### src/rtl/countdown_reload_ctrl_pkg.sv
// Shared types and default widths for the countdown timer control slice.
package countdown_pkg;

    typedef enum logic [0:0] {
        IDLE = 1'b0,
        RUN  = 1'b1
    } ctrl_state_t;

    localparam int PW_DEF = 4;
    localparam int CW_DEF = 8;

endpackage

### src/rtl/countdown_reload_ctrl_cfg_shadow.sv
// Pending-period shadow register: holds one period written during a run until
// the next timer boundary consumes it, or a stop flushes it.
module cfg_shadow
    import countdown_pkg::*;
#(
    parameter int PW = PW_DEF
) (
    input  logic          clk,
    input  logic          rst_n,
    input  logic          load,
    input  logic          consume,
    input  logic          flush,
    input  logic [PW-1:0] period,
    output logic          ready,
    output logic          pend_valid,
    output logic [PW-1:0] pend_period
);

    // A flush beats a same-cycle load so a stopping run never keeps stale config.
    always_ff @(posedge clk or negedge rst_n) begin
        if (!rst_n) begin
            pend_valid  <= 1'b0;
            pend_period <= '0;
        end else if (flush) begin
            pend_valid  <= 1'b0;
        end else if (load) begin
            pend_valid  <= 1'b1;
            pend_period <= period;
        end else if (consume) begin
            pend_valid  <= 1'b0;
        end
    end

    assign ready = !pend_valid;

endmodule

### src/rtl/countdown_reload_ctrl.sv
// Upstream control for the 4-bit countdown timer: drives its reload value D,
// watches Q, and runs finite or continuous sequences of periods.
module countdown_reload_ctrl
    import countdown_pkg::*;
#(
    parameter int PW = PW_DEF,
    parameter int CW = CW_DEF
) (
    input  logic          clk,
    input  logic          rst_n,
    input  logic          cfg_valid,
    output logic          cfg_ready,
    input  logic [PW-1:0] cfg_period,
    input  logic [CW-1:0] cfg_count,
    input  logic          start,
    input  logic          abort,
    input  logic [PW-1:0] q_in,
    output logic [PW-1:0] d_out,
    output logic          busy,
    output logic          expired,
    output logic          done,
    output logic [CW-1:0] periods_left
);

    function automatic logic [CW-1:0] sat_dec(input logic [CW-1:0] v);
        return (v == '0) ? '0 : v - CW'(1);
    endfunction

    ctrl_state_t   state, state_nxt;
    logic [PW-1:0] act_period;
    logic [CW-1:0] act_count;
    logic [CW-1:0] remaining, rem_nxt;
    logic          inflight, inflight_nxt;

    logic          pend_valid;
    logic [PW-1:0] pend_period;
    logic          pend_ready;

    logic          in_run;
    logic          boundary;
    logic          launch_ok;
    logic          cfg_hs;
    logic          idle_hs;
    logic [PW-1:0] eff_period;
    logic [CW-1:0] eff_count;
    logic          go;
    logic          stop_abort;
    logic          do_launch;
    logic          do_finish;

    assign in_run   = (state == RUN);
    assign boundary = in_run && (q_in == '0);

    // A zero pending period is a graceful-stop request rather than a period.
    assign launch_ok = ((act_count == '0) || (remaining != '0)) &&
                       (!pend_valid || (pend_period != '0));

    assign d_out     = (in_run && launch_ok) ? (pend_valid ? pend_period : act_period) : '0;
    assign cfg_ready = in_run ? pend_ready : 1'b1;

    assign cfg_hs     = cfg_valid && cfg_ready;
    assign idle_hs    = !in_run && cfg_hs;
    assign eff_period = idle_hs ? cfg_period : act_period;
    assign eff_count  = idle_hs ? cfg_count  : act_count;

    assign go         = !in_run && start && !abort && (eff_period != '0);
    assign stop_abort = in_run && abort;
    assign do_launch  = boundary && launch_ok && !abort;
    assign do_finish  = boundary && !launch_ok && !abort;

    cfg_shadow #(.PW(PW)) u_shadow (
        .clk         (clk),
        .rst_n       (rst_n),
        .load        (in_run && cfg_hs),
        .consume     (do_launch && pend_valid),
        .flush       (stop_abort || do_finish),
        .period      (cfg_period),
        .ready       (pend_ready),
        .pend_valid  (pend_valid),
        .pend_period (pend_period)
    );

    always_comb begin
        state_nxt    = state;
        rem_nxt      = remaining;
        inflight_nxt = inflight;
        if (go) begin
            state_nxt    = RUN;
            rem_nxt      = eff_count;
            inflight_nxt = 1'b0;
        end else if (stop_abort || do_finish) begin
            state_nxt    = IDLE;
            rem_nxt      = '0;
            inflight_nxt = 1'b0;
        end else if (do_launch) begin
            inflight_nxt = 1'b1;
            if (act_count != '0) begin
                rem_nxt = sat_dec(remaining);
            end
        end
    end

    always_ff @(posedge clk or negedge rst_n) begin
        if (!rst_n) begin
            state        <= IDLE;
            act_period   <= '0;
            act_count    <= '0;
            remaining    <= '0;
            inflight     <= 1'b0;
            busy         <= 1'b0;
            expired      <= 1'b0;
            done         <= 1'b0;
            periods_left <= '0;
        end else begin
            state    <= state_nxt;
            remaining <= rem_nxt;
            inflight <= inflight_nxt;
            if (idle_hs) begin
                act_period <= cfg_period;
                act_count  <= cfg_count;
            end else if (do_launch && pend_valid) begin
                act_period <= pend_period;
            end
            busy         <= (state_nxt == RUN);
            expired      <= boundary && inflight && !abort;
            done         <= do_finish;
            periods_left <= rem_nxt;
        end
    end

endmodule

### config.mk
export PLATFORM = ihp-sg13g2
export DESIGN_NAME = countdown_reload_ctrl
export DESIGN_NICKNAME = d
export VERILOG_FILES = /design/src/rtl/countdown_reload_ctrl_pkg.sv /design/src/rtl/countdown_reload_ctrl_cfg_shadow.sv /design/src/rtl/countdown_reload_ctrl.sv
export SDC_FILE = /design/constraint.sdc
export NUM_CORES = 1
export LEC_CHECK = 0
export BUFFER_PORTS_ARGS = -buffer_cell sg13g2_buf_2
export CAP_MARGIN = 20
export CORE_UTILIZATION = 54
export DETAILED_ROUTE_END_ITERATION = 8
export GPL_TIMING_DRIVEN = 0
export PLACE_DENSITY = 0.87
export SLEW_MARGIN = 0
export SYNTH_ARGS = -nofsm -noshare
export SYNTH_HDL_FRONTEND = slang
export SYNTH_SLANG_ARGS = --single-unit
### constraint.sdc
create_clock -name clk -period 1.4 [get_ports clk]
set_clock_uncertainty 0.05 [all_clocks]
set_input_delay 0.07 -clock clk [delete_from_list [all_inputs] [get_ports clk]]
set_output_delay 0.07 -clock clk [all_outputs]
set_load 0.01 [all_outputs]
==> flow_summary.yaml, run 1 <==
outcome:
  status: "completed"
pwr:
  vdd_ir_drop_max_uv: 8700
  power.net_switching_mw: 0.666
  p_leak_nw: 105
  share_seq_of_total_power_pct: 59.6
  clkPwrFrac_pct: 17.1
  intPower_mw: 1.93
  pwr-share-comb_pct: 23.4
  power.density_nw_per_um2: 722
  swShare_pct: 25.7
finish:
  design_area_um2: 3590
  diodes: 0
  layout.nets: 260
  syn_to_final_growth_pct: 25.7
  layout-drive-gt1-share_pct: 28.3
  layout_commonest_cell: "buf_2"
  final_cell_mix: "buf_2 (38), dfrbpq_1 (27), buf_1 (22), nand3_1 (17), nand2_1 (16)"
timing:
  slew_viol_final: 0
  tightest_slew_ns: 0.293
  max_slew_margin_pct: 88.3
  max_freq_mhz: 722
  min_period_ns: 1.39
  drv_fanout: 0
  timing.hold.ws_ns: 0.0194
  rsz0062_at_grt: "yes"
  finalWorstSetupSlack_ns: 0.0145
  report.final.hold_viol_count: 0
  fin_crit_sh_pct: 99.0
  finalSetupViolations: 0
global_routing:
  groute.usage.overall_pct: 7.80
  antenna_found_initial: 0
  gr-total-overflow: 0
  grt_pass1_wl_um: 9520
  first_global_vias: 1526
  grt_max_degree: 9
critical_path:
  crit_chain: "dlygate4sd3_1 -> buf_2 -> nor4_1 -> mux2_1 -> o21ai_1 -> a21oi_2 -> buf_4 -> nand4_1 -> nand3_1"
  max_stage_delay_ns: 0.36
  r2r_slack_ns: 0.04
  arrival_ns: 1.43
  start_kind: "input port"
  worstPathMaxFanout: 6
  crit_path_end_kind: "register"
  critPathRequiredTime_ns: 1.44
  crit_type: "input port to register"
  slowest_stage: "dlygate4sd3_1"
clock_tree:
  worstSkewPairLatency_ns: 0.22
  cts_buffer_depth: 2
  clkTransAtPathRegs_ns: 0.04
  cts.sinks: 29
  numCtsBuffers: 9
  clock-root-buffer: "buf_4"
  cts_tree: "built"
  h-tree-depth: 3
floorplan:
  die_w_um: 108
  nWellTaps: 0
  start_util_pct: 58.3
  die-area_um2: 11600
  die_h_um: 108
  io_pins: 37
  num_rows: 18
  core_area_um2: 4900
drt:
  wl_metal4_um: 666
  routedWlPerCell_um: 26.8
  vias_per_cell: 6.57
  wl_metal2_um: 3030
  drc: 0
  firstDrtPassIters: 4
  routed_wl_um: 6430
  drtIter0Drc: 175
  metal3RoutedLength_um: 2700
  vias: 1576
  ant_nets: 0
place:
  place_ws_ns: -0.114
  dp_hpwl_um: 4680
  placed_area_um2: 3240
  port_buffers: 36
  globalplace.congestion: 0.508
yosys:
  syn_area_per_cell_um2: 17.2
  syn_nets: 187
  synth.yosys.warnings: 1
  syn-cell-area_um2: 2860
  ys_ff_latch: 29
  synth_compound_area_share_pct: 11.7
  synth_cell_types: 28
  synth-seq-area-share_pct: 49.7
  synthXorXnorAreaFrac_pct: 0.508
  synth_mux_area_share_pct: 8.26
  synth_comb_area_leader: "simple AND/OR/NAND/NOR gates"
  netlist_instances: 166
  synthSimpleGateAreaFrac_pct: 28.0
worst_hold_path:
  hp-class: "input port to register"
run:
  drv_cap: 0
-- sequential cells by signal (all words and copies together), names as in the netlist --
register              cells
act_count                 8
act_period                4
done                      1
expired                   1
in_run                    1
inflight                  1
remaining                 8
u_shadow.pend_period      4
u_shadow.pend_valid       1
-- power by group through the flow --
stage,clock [mW],sequential (mW),combinational (mW)
finish,0.443,1.54,0.606
global route,0.489,1.57,0.666
CTS,0.448,1.54,0.559
detailed placement,0,1.55,0.550
global placement,0,1.54,0.504
floorplan,0,1.52,0.338
-- final timing paths --
| path | from | end | cells after the start |
|---|---|---|---|
| setup / recovery | cfg_period[3] | remaining[2] | 9 |
| hold / removal | cfg_count[2] | act_count[2] | 2 |
| setup reg to reg | act_count[4] | remaining[2] | 7 |
| hold reg to reg | inflight | expired | 1 |
| max in group asynchronous | rst_n | remaining[1] | 3 |
| min in group asynchronous | rst_n | u_shadow.pend_valid | 3 |
-- cells by family after synthesis --
group                  after synthesis
multiplexers                        13
AO/OA/AOI/OAI                       33
XOR/XNOR                             1
AND/OR/NAND/NOR                     81
flip-flops                          29
buffers and inverters                9
-- metrics by stage --
stage,util [%],power [mW],instances,TNS (ns)
2_1_floorplan,-,1.86,166,0
3_3_place_gp,65.0,2.05,202,-0.0177
3_5_place_dp,66.1,2.10,210,-0.279
4_1_cts,70.0,2.55,225,0
5_1_grt,73.3,2.72,240,-0.0782
6_report,73.3,2.59,240,0
-- what timing repair did --
item                                   4_1_cts  5_1_grt
setup endpoints to repair                   10       20
gates resized for setup                      3        8
pin swaps                                    2       10
setup buffers                                3       13
endpoints found under the hold margin        0        2
hold buffers                                 0        2
-- Yosys cell counts --
library cell	number	area (um^2)
and2_1	8	72.6
a21o_1	2	25.4
or2_1	1	9.07
and3_1	1	12.7
nand2_2	1	10.9
nand2b_1	4	36.3
a21oi_2	1	14.5
or4_1	3	43.5
nor2b_1	5	45.4
dfrbpq_1	29	1420
nor3_2	1	16.3
nor2_1	10	72.6
o21ai_1	8	72.6
nand3_1	17	154
a22oi_1	6	65.1
xnor2_1	1	14.5
a221oi_1	2	29.0
nand4_1	1	10.9
buf_1	2	14.5
nor4_1	3	32.7
nor4_2	5	109
nand2b_2	2	29.0
inv_1	7	38.1
nor3_1	1	9.07
mux2_1	13	236
nand2_1	17	123
a21oi_1	14	127
nor2_2	1	10.9
-- area by class of cell --
cell class / count / area, um^2
plain buffers: 2 / 14.5
clock buffers: 9 / 131
clock inverters: 3 / 16.3
fillers: 224 / 1310
inverters: 7 / 38.1
multi-input cells: 128 / 1420
flip-flops and latches: 29 / 1420
repair buffers: 62 / 552
-- worst max-delay path, delay by kind of cell --
| kind | cells | cell delay (ns) |
|---|---|---|
| AO/OA/AOI/OAI | 2 | 0.25 |
| buffers and inverters | 3 | 0.59 |
| multiplexers | 1 | 0.16 |
| AND/OR/NAND/NOR | 3 | 0.36 |
-- routing by layer --
layer / GRT usage (%) / vias to the layer above / part of all wire [%]
Metal5: 0 / - / 0.67
Metal4: 0.805 / 4 / 10
Metal3: 11.6 / 106 / 42
Metal2: 19.9 / 697 / 47
Metal1: - / 769 / -
(Power assumes the default switching activity.)
==> run 2, diff against run 1 <==
ABC_AREA = 1   (was unset)
CORE_UTILIZATION = 55   (was 54)
PLACE_DENSITY = 0.88   (was 0.87)
==> run 2 against run 1 <==
  * The run now ends with negative setup slack unresolved
  * Largest cell class unchanged
  * Cell area grew 12%
  * Total power is 43% higher
  * Hold slack lost 0.0033 ns
  * Synthesized area increased by 1.7%
  * Sequential power rose by 16%
  * Critical path type is now register to register
  * Maximum frequency down 12%
  * Combinational power up 150%
  * Setup slack worse by 0.20 ns
  * Synthesized cell count increased by 17%
  * Highest routed layer unchanged
==> flow_summary.yaml, run 2 <==
outcome:
  status: "finished with violations"
  violations: "negative setup slack"
floorplan:
  die-area_um2: 11600
  nWellTaps: 0
  io_pins: 37
  die_h_um: 108
  core_area_um2: 4900
  num_rows: 18
  die_w_um: 108
  start_util_pct: 59.3
drt:
  firstDrtPassIters: 4
  wl_metal2_um: 3600
  drtIter0Drc: 243
  vias_per_cell: 6.62
  routedWlPerCell_um: 27.4
  routed_wl_um: 7960
  dr.max_layer_used: "Metal5"
  vias: 1921
  drc: 0
  wl_metal4_um: 1200
  metal3RoutedLength_um: 3090
  ant_nets: 0
clock_tree:
  worstSkewPairLatency_ns: 0.22
  numCtsBuffers: 9
  cts.sinks: 29
  cts_buffer_depth: 2
  clkTransAtPathRegs_ns: 0.04
  clock-root-buffer: "buf_4"
  h-tree-depth: 3
  cts_tree: "built"
place:
  placed_area_um2: 3320
  port_buffers: 36
  dp_hpwl_um: 4590
  globalplace.congestion: 0.466
global_routing:
  grt_max_degree: 9
  grt_pass1_wl_um: 10500
  gr-total-overflow: 0
  antenna_found_initial: 0
  first_global_vias: 1726
  groute.usage.overall_pct: 8.49
pwr:
  swShare_pct: 33.3
  share_seq_of_total_power_pct: 47.9
  clkPwrFrac_pct: 11.8
  power_mw: 3.72
  intPower_mw: 2.48
  vdd_ir_drop_max_uv: 8710
  power.net_switching_mw: 1.24
  pwr-share-comb_pct: 40.2
  power.density_nw_per_um2: 923
  p_leak_nw: 93.3
yosys:
  syn_area_per_cell_um2: 15.0
  post-synth-top-count-cell: "nand2_1"
  synth.yosys.warnings: 1
  synth-seq-area-share_pct: 48.9
  netlist_top_cells_count: "nand2_1 (54), dfrbpq_1 (29), inv_1 (17)"
  netlist_instances: 194
  syn_nets: 215
  synth_top_area_share_pct: 48.9
  syn-cell-area_um2: 2900
  yosys-top-cells-area: "dfrbpq_1 (49%), nand2_1 (14%), nand4_1 (6.0%), mux2_1 (5.0%), o21ai_1 (3.8%)"
  yosysTopAreaCell: "dfrbpq_1"
  synth_cell_types: 24
  synth_flop_cell: "dfrbpq_1"
  ys_ff_latch: 29
finish:
  final.fill_count: 157
  layout.nets: 310
  final_cell_mix: "buf_2 (40), buf_1 (38), nand2_1 (37), nand2_2 (23), dfrbpq_1 (23)"
  reg.largest.list: "act_count: 8 flops, remaining: 8 flops"
  syn_to_final_growth_pct: 38.8
  design_area_um2: 4030
  layout-drive-gt1-share_pct: 34.1
  diodes: 0
  layout_commonest_cell: "buf_2"
timing:
  finalWorstSetupSlack_ns: -0.181
  rsz0062_at_grt: "yes"
  timing.setup.tns_ns: -3.00
  max_freq_mhz: 632
  tightest_slew_ns: 0.306
  min_period_ns: 1.58
  fin_crit_sh_pct: 113
  finalSetupViolations: 21
  report.final.hold_viol_count: 0
  max_slew_margin_pct: 87.8
  slew_viol_final: 0
  drv_fanout: 0
critical_path:
  max_stage_delay_ns: 0.21
  slowest_stage: "nand4_1"
  worstPathMaxFanout: 7
  crit_chain: "inv_1 -> nand4_1 -> nor3_2 -> nand3_1 -> buf_2 -> nand4_1 -> buf_8 -> nand3_1 -> buf_8 -> nand2_2 -> nand2_2"
  arrival_ns: 1.63
  crit_path_end_kind: "register"
  crit_type: "register to register"
  critPathRequiredTime_ns: 1.45
  start_kind: "register"
run:
  drv_cap: 0
worst_hold_path:
  hp-class: "input port to register"
## run 2: cell count changes after synthesis, sizes merged, moves of 5 or more
| cell | previous run | this run |
|---|---|---|
| mux2 | 13 | 8 |
| nand2b | 6 | 0 |
| a21oi | 15 | 9 |
| nand3 | 17 | 9 |
| nor4 | 8 | 2 |
| a22oi | 6 | 1 |
| inv | 7 | 18 |
| nand2 | 18 | 60 |
| and2 | 8 | 0 |
| nand4 | 1 | 16 |
## run 2: worst paths after layout
kind | startpoint | endpoint | slack [ns] | cells after the start
worst max register to register | remaining[3] | remaining[6] | -0.18 | 11
worst min-delay path | cfg_count[3] | act_count[3] | 0.02 | 2
worst max-delay path | remaining[3] | remaining[6] | -0.18 | 11
worst min register to register | inflight | expired | 0.22 | 2
max in group asynchronous | rst_n | act_count[0] | 0.92 | 3
min in group asynchronous | rst_n | remaining[2] | 0.31 | 3
## run 2: per-stage QoR
| stage | util, % | setup slack [ns] | instances | hold slack (ns) |
|---|---|---|---|---|
| after floorplan | - | -0.0711 | 194 | 0.117 |
| after global placement | 66.0 | -0.224 | 230 | 0.213 |
| after detailed placement | 67.8 | -0.494 | 242 | 0.216 |
| after CTS | 77.8 | 0.00444 | 283 | 0.0138 |
| after global routing | 82.2 | -0.205 | 290 | 0.00454 |
| final | 82.2 | -0.181 | 290 | 0.0161 |
## run 2: cell type report
class                      instances  area [um^2]  area share (%)
clock inverter                     3         16.3           0.405
buffer                             3         39.9           0.991
sequential                        29         1430            35.5
clock buffer                       9          131            3.24
timing repair buffer              86          873            21.7
inverter                          18          107            2.66
multi-input combinational        142         1430            35.5
## run 2: kinds of logic (layout without fill, tap and decap cells)
group	Yosys count	count (layout)	share of synthesized area [%]
simple gates	110	110	32.4
xor+xnor	2	2	1.00
buf+inv	23	119	5.69
flops	29	29	48.9
mux	8	8	5.00
compound gates	22	22	6.94
## run 2: power groups by stage
stage	clock (mW)	sequential, mW	combinational [mW]
finish	0.439	1.78	1.50
floorplan	0	1.74	0.697
global route	0.485	1.80	1.61
detailed placement	0	1.77	1.02
global placement	0	1.76	0.964
CTS	0.445	1.75	1.22
## run 2: timing repair
| item | CTS | global route |
|---|---|---|
| gates resized for setup | 23 | 32 |
| pin swaps | 8 | 22 |
| hold endpoints to repair | 4 | 0 |
| endpoints found under the setup margin | 23 | 23 |
| hold buffers | 4 | 0 |
| setup buffers | 29 | 11 |
## run 2: metal layers
metal,vias up,track usage (%)
Metal5,-,0
Metal4,15,0.889
Metal3,176,12.7
Metal2,856,21.5
Metal1,874,-
## run 2: worst max-delay path: cells and delay by family (launching register included)
kind / cells / cell delay, ns
flops: 1 / 0.19
buf+inv: 4 / 0.43
simple gates: 7 / 0.81
==> run 3, diff against run 2 <==
SYNTH_HIERARCHICAL = 1   (was unset)
clock period = 1.9 ns   (was 1.4 ns; I/O delays follow)
==> run 3 against run 2 <==
  * The run now ends clean
  * Global-route usage is 1.1 points lower
  * Cell area fell by 13%
  * Routed wire length decreased by 26%
  * Final cell count fell by 9.7%
  * Sequential power down 26%
  * Core utilization down 11 points
  * Setup slack gained 0.32 ns
  * Maximum frequency is 10% lower
  * Via count shrank 19%
  * Synthesized area grew 0.75%
  * Flip-flop and latch count unchanged
  * Combinational power down 44%
==> flow_summary.yaml, run 3 <==
global_routing:
  antenna_found_initial: 0
  grt_max_degree: 9
  gr-total-overflow: 0
  gr-usage-metal3_pct: 11.1
  grt_use_metal4_pct: 0
  use_metal2_pct: 19.7
  groute.usage.overall_pct: 7.43
  grt_pass1_wl_um: 9010
  first_global_vias: 1523
  busiest_layer: "Metal2"
timing:
  timing.setup.tns_ns: 0
  max_freq_mhz: 569
  min_period_ns: 1.76
  report.final.hold_viol_count: 0
  tightest_slew_ns: 0.348
  finalSetupViolations: 0
  max_slew_margin_pct: 86.1
  slew_viol_final: 0
  fin_crit_sh_pct: 92.5
  finalWorstSetupSlack_ns: 0.143
  drv_fanout: 0
critical_path:
  start_kind: "register"
  rr_worst_depth: 13
  crit_type: "register to register"
  critPathRequiredTime_ns: 1.95
  slowest_stage: "dfrbpq_1"
  crit_family: "simple AND/OR/NAND/NOR gates"
  crit_chain: "nor2_2 -> buf_2 -> inv_1 -> o21ai_1 -> nand4_1 -> nand2_2 -> buf_1 -> nand3_1 -> nor2_2 -> buf_8 -> inv_4 -> nor2_2 -> nor2_2"
  worstPathMaxFanout: 8
  arrival_ns: 1.81
  max_stage_delay_ns: 0.25
  crit_top_cell: "nor2_2"
  crit_path_end_kind: "register"
  cp.depth: 13
  cp.buffers_inverters: 5
  crit_start: "in_run"
  r2r-start: "in_run"
outcome:
  status: "completed"
yosys:
  synth_top_area_share_pct: 48.6
  synth_mux_area_share_pct: 4.96
  netlist_top_cells_count: "nand2_1 (62), dfrbpq_1 (29), inv_1 (24)"
  syn-cell-area_um2: 2920
  syn_nets: 224
  syn_area_per_cell_um2: 14.4
  post-synth-top-count-cell: "nand2_1"
  synth_compound_area_share_pct: 6.95
  synth_comb_area_leader: "simple AND/OR/NAND/NOR gates"
  netlist_instances: 203
  yosysTopAreaCell: "dfrbpq_1"
  synth-seq-area-share_pct: 48.6
  synthSimpleGateAreaFrac_pct: 33.1
  synthXorXnorAreaFrac_pct: 0.993
  synth_flop_cell: "dfrbpq_1"
  yosys-top-cells-area: "dfrbpq_1 (49%), nand2_1 (15%), mux2_1 (5.0%), inv_1 (4.5%), nand4_1 (3.7%)"
  ys_ff_latch: 29
  synth_cell_types: 21
  synth.yosys.warnings: 4
clock_tree:
  clock-root-buffer: "buf_4"
  cts_tree: "built"
  worstSkewPairLatency_ns: 0.22
  clkTransAtPathRegs_ns: 0.04
  numCtsBuffers: 9
  hold_buffers: 0
  cts.sinks: 29
  cts_buffer_depth: 2
  h-tree-depth: 3
run:
  drv_cap: 0
drt:
  routedWlPerCell_um: 22.4
  drtIter0Drc: 120
  vias: 1557
  ant_nets: 0
  firstDrtPassIters: 5
  routed_wl_um: 5870
  metal3RoutedLength_um: 2500
  drc: 0
  vias_per_cell: 5.94
  wl_metal4_um: 346
  wl_metal2_um: 3000
floorplan:
  die-area_um2: 11600
  start_util_pct: 59.3
  num_rows: 18
  nWellTaps: 0
  die_h_um: 108
  core_area_um2: 4930
  io_pins: 37
  die_w_um: 108
pwr:
  power_mw: 2.48
  power.density_nw_per_um2: 708
  p_leak_nw: 107
  vdd_ir_drop_max_uv: 6130
finish:
  layout-drive-gt1-share_pct: 23.3
  layout_commonest_cell: "nand2_1"
  syn_to_final_growth_pct: 19.5
  fin_util_pct: 70.9
  layout.nets: 282
  final_cells: 262
  final.fill_count: 252
  reg.largest.list: "act_count: 8 flops, remaining: 8 flops"
  diodes: 0
  final_cell_mix: "nand2_1 (62), buf_2 (37), dfrbpq_1 (29), inv_1 (27), nor2_1 (12)"
place:
  dp.cells: 248
  place_ws_ns: 0.0995
  globalplace.congestion: 0.490
  dp_hpwl_um: 4490
  port_buffers: 36
worst_hold_path:
  hp-class: "input port to register"
  hold_start: "cfg_period[3]"
  hold_path_depth: 3
==> run 3: final timing paths <==
kind                                           end  slack [ns]
max in group asynchronous  u_shadow/pend_period[2]        1.39
hold reg to reg                            expired        0.24
setup / recovery                      remaining[6]        0.14
setup reg to reg                      remaining[6]        0.14
hold / removal             u_shadow/pend_period[3]        0.02
min in group asynchronous                  expired        0.33
==> run 3: metrics by stage <==
stage          hold slack, ns  instance area [um^2]
3_3_place_gp            0.221                  3250
6_report               0.0243                  3500
4_1_cts                0.0198                  3460
3_5_place_dp            0.228                  3320
5_1_grt                0.0109                  3500
2_1_floorplan           0.142                  2920
==> run 3: power by group <==
group          internal [mW]  total (mW)  switching [mW]
Sequential              1.17        1.31           0.142
Clock                  0.177       0.327           0.149
Combinational          0.366       0.837           0.470
==> run 3: layer usage <==
layer	up-vias	part of all wire, %
Metal5	-	0.41
Metal4	2	5.9
Metal3	60	43
Metal2	692	51
Metal1	803	-
==> run 3: repair_timing <==
action,in CTS,in global routing
resized for setup,0,1
setup buffers,0,2
setup endpoints to repair,0,7
==> run 3: area by class of cell <==
cell class / count / area, um^2 / share of cell area [%]
clock buffer: 9 / 131 / 3.74
sequential: 29 / 1420 / 40.6
clock inverter: 3 / 16.3 / 0.467
buffer: 1 / 7.26 / 0.208
timing repair buffer: 47 / 425 / 12.1
inverter: 26 / 152 / 4.36
multi-input combinational: 147 / 1340 / 38.5
==> run 3: worst register-to-register path: cells and delay by family, from the launching register on <==
kind | cells | stage delay (ns)
buffers and inverters | 5 | 0.54
flip-flops | 1 | 0.25
AND/OR/NAND/NOR | 7 | 0.77
AO/OA/AOI/OAI | 1 | 0.05
==> run 3: kinds of logic (layout without fill, tap and decap cells) <==
family,count (synthesis),after routing
xor gates and xnor gates,2,2
DFF,29,29
buffers and inverters,27,86
muxes,8,8
and+or+nand+nor,115,115
AOI/OAI and AO/OA,22,22
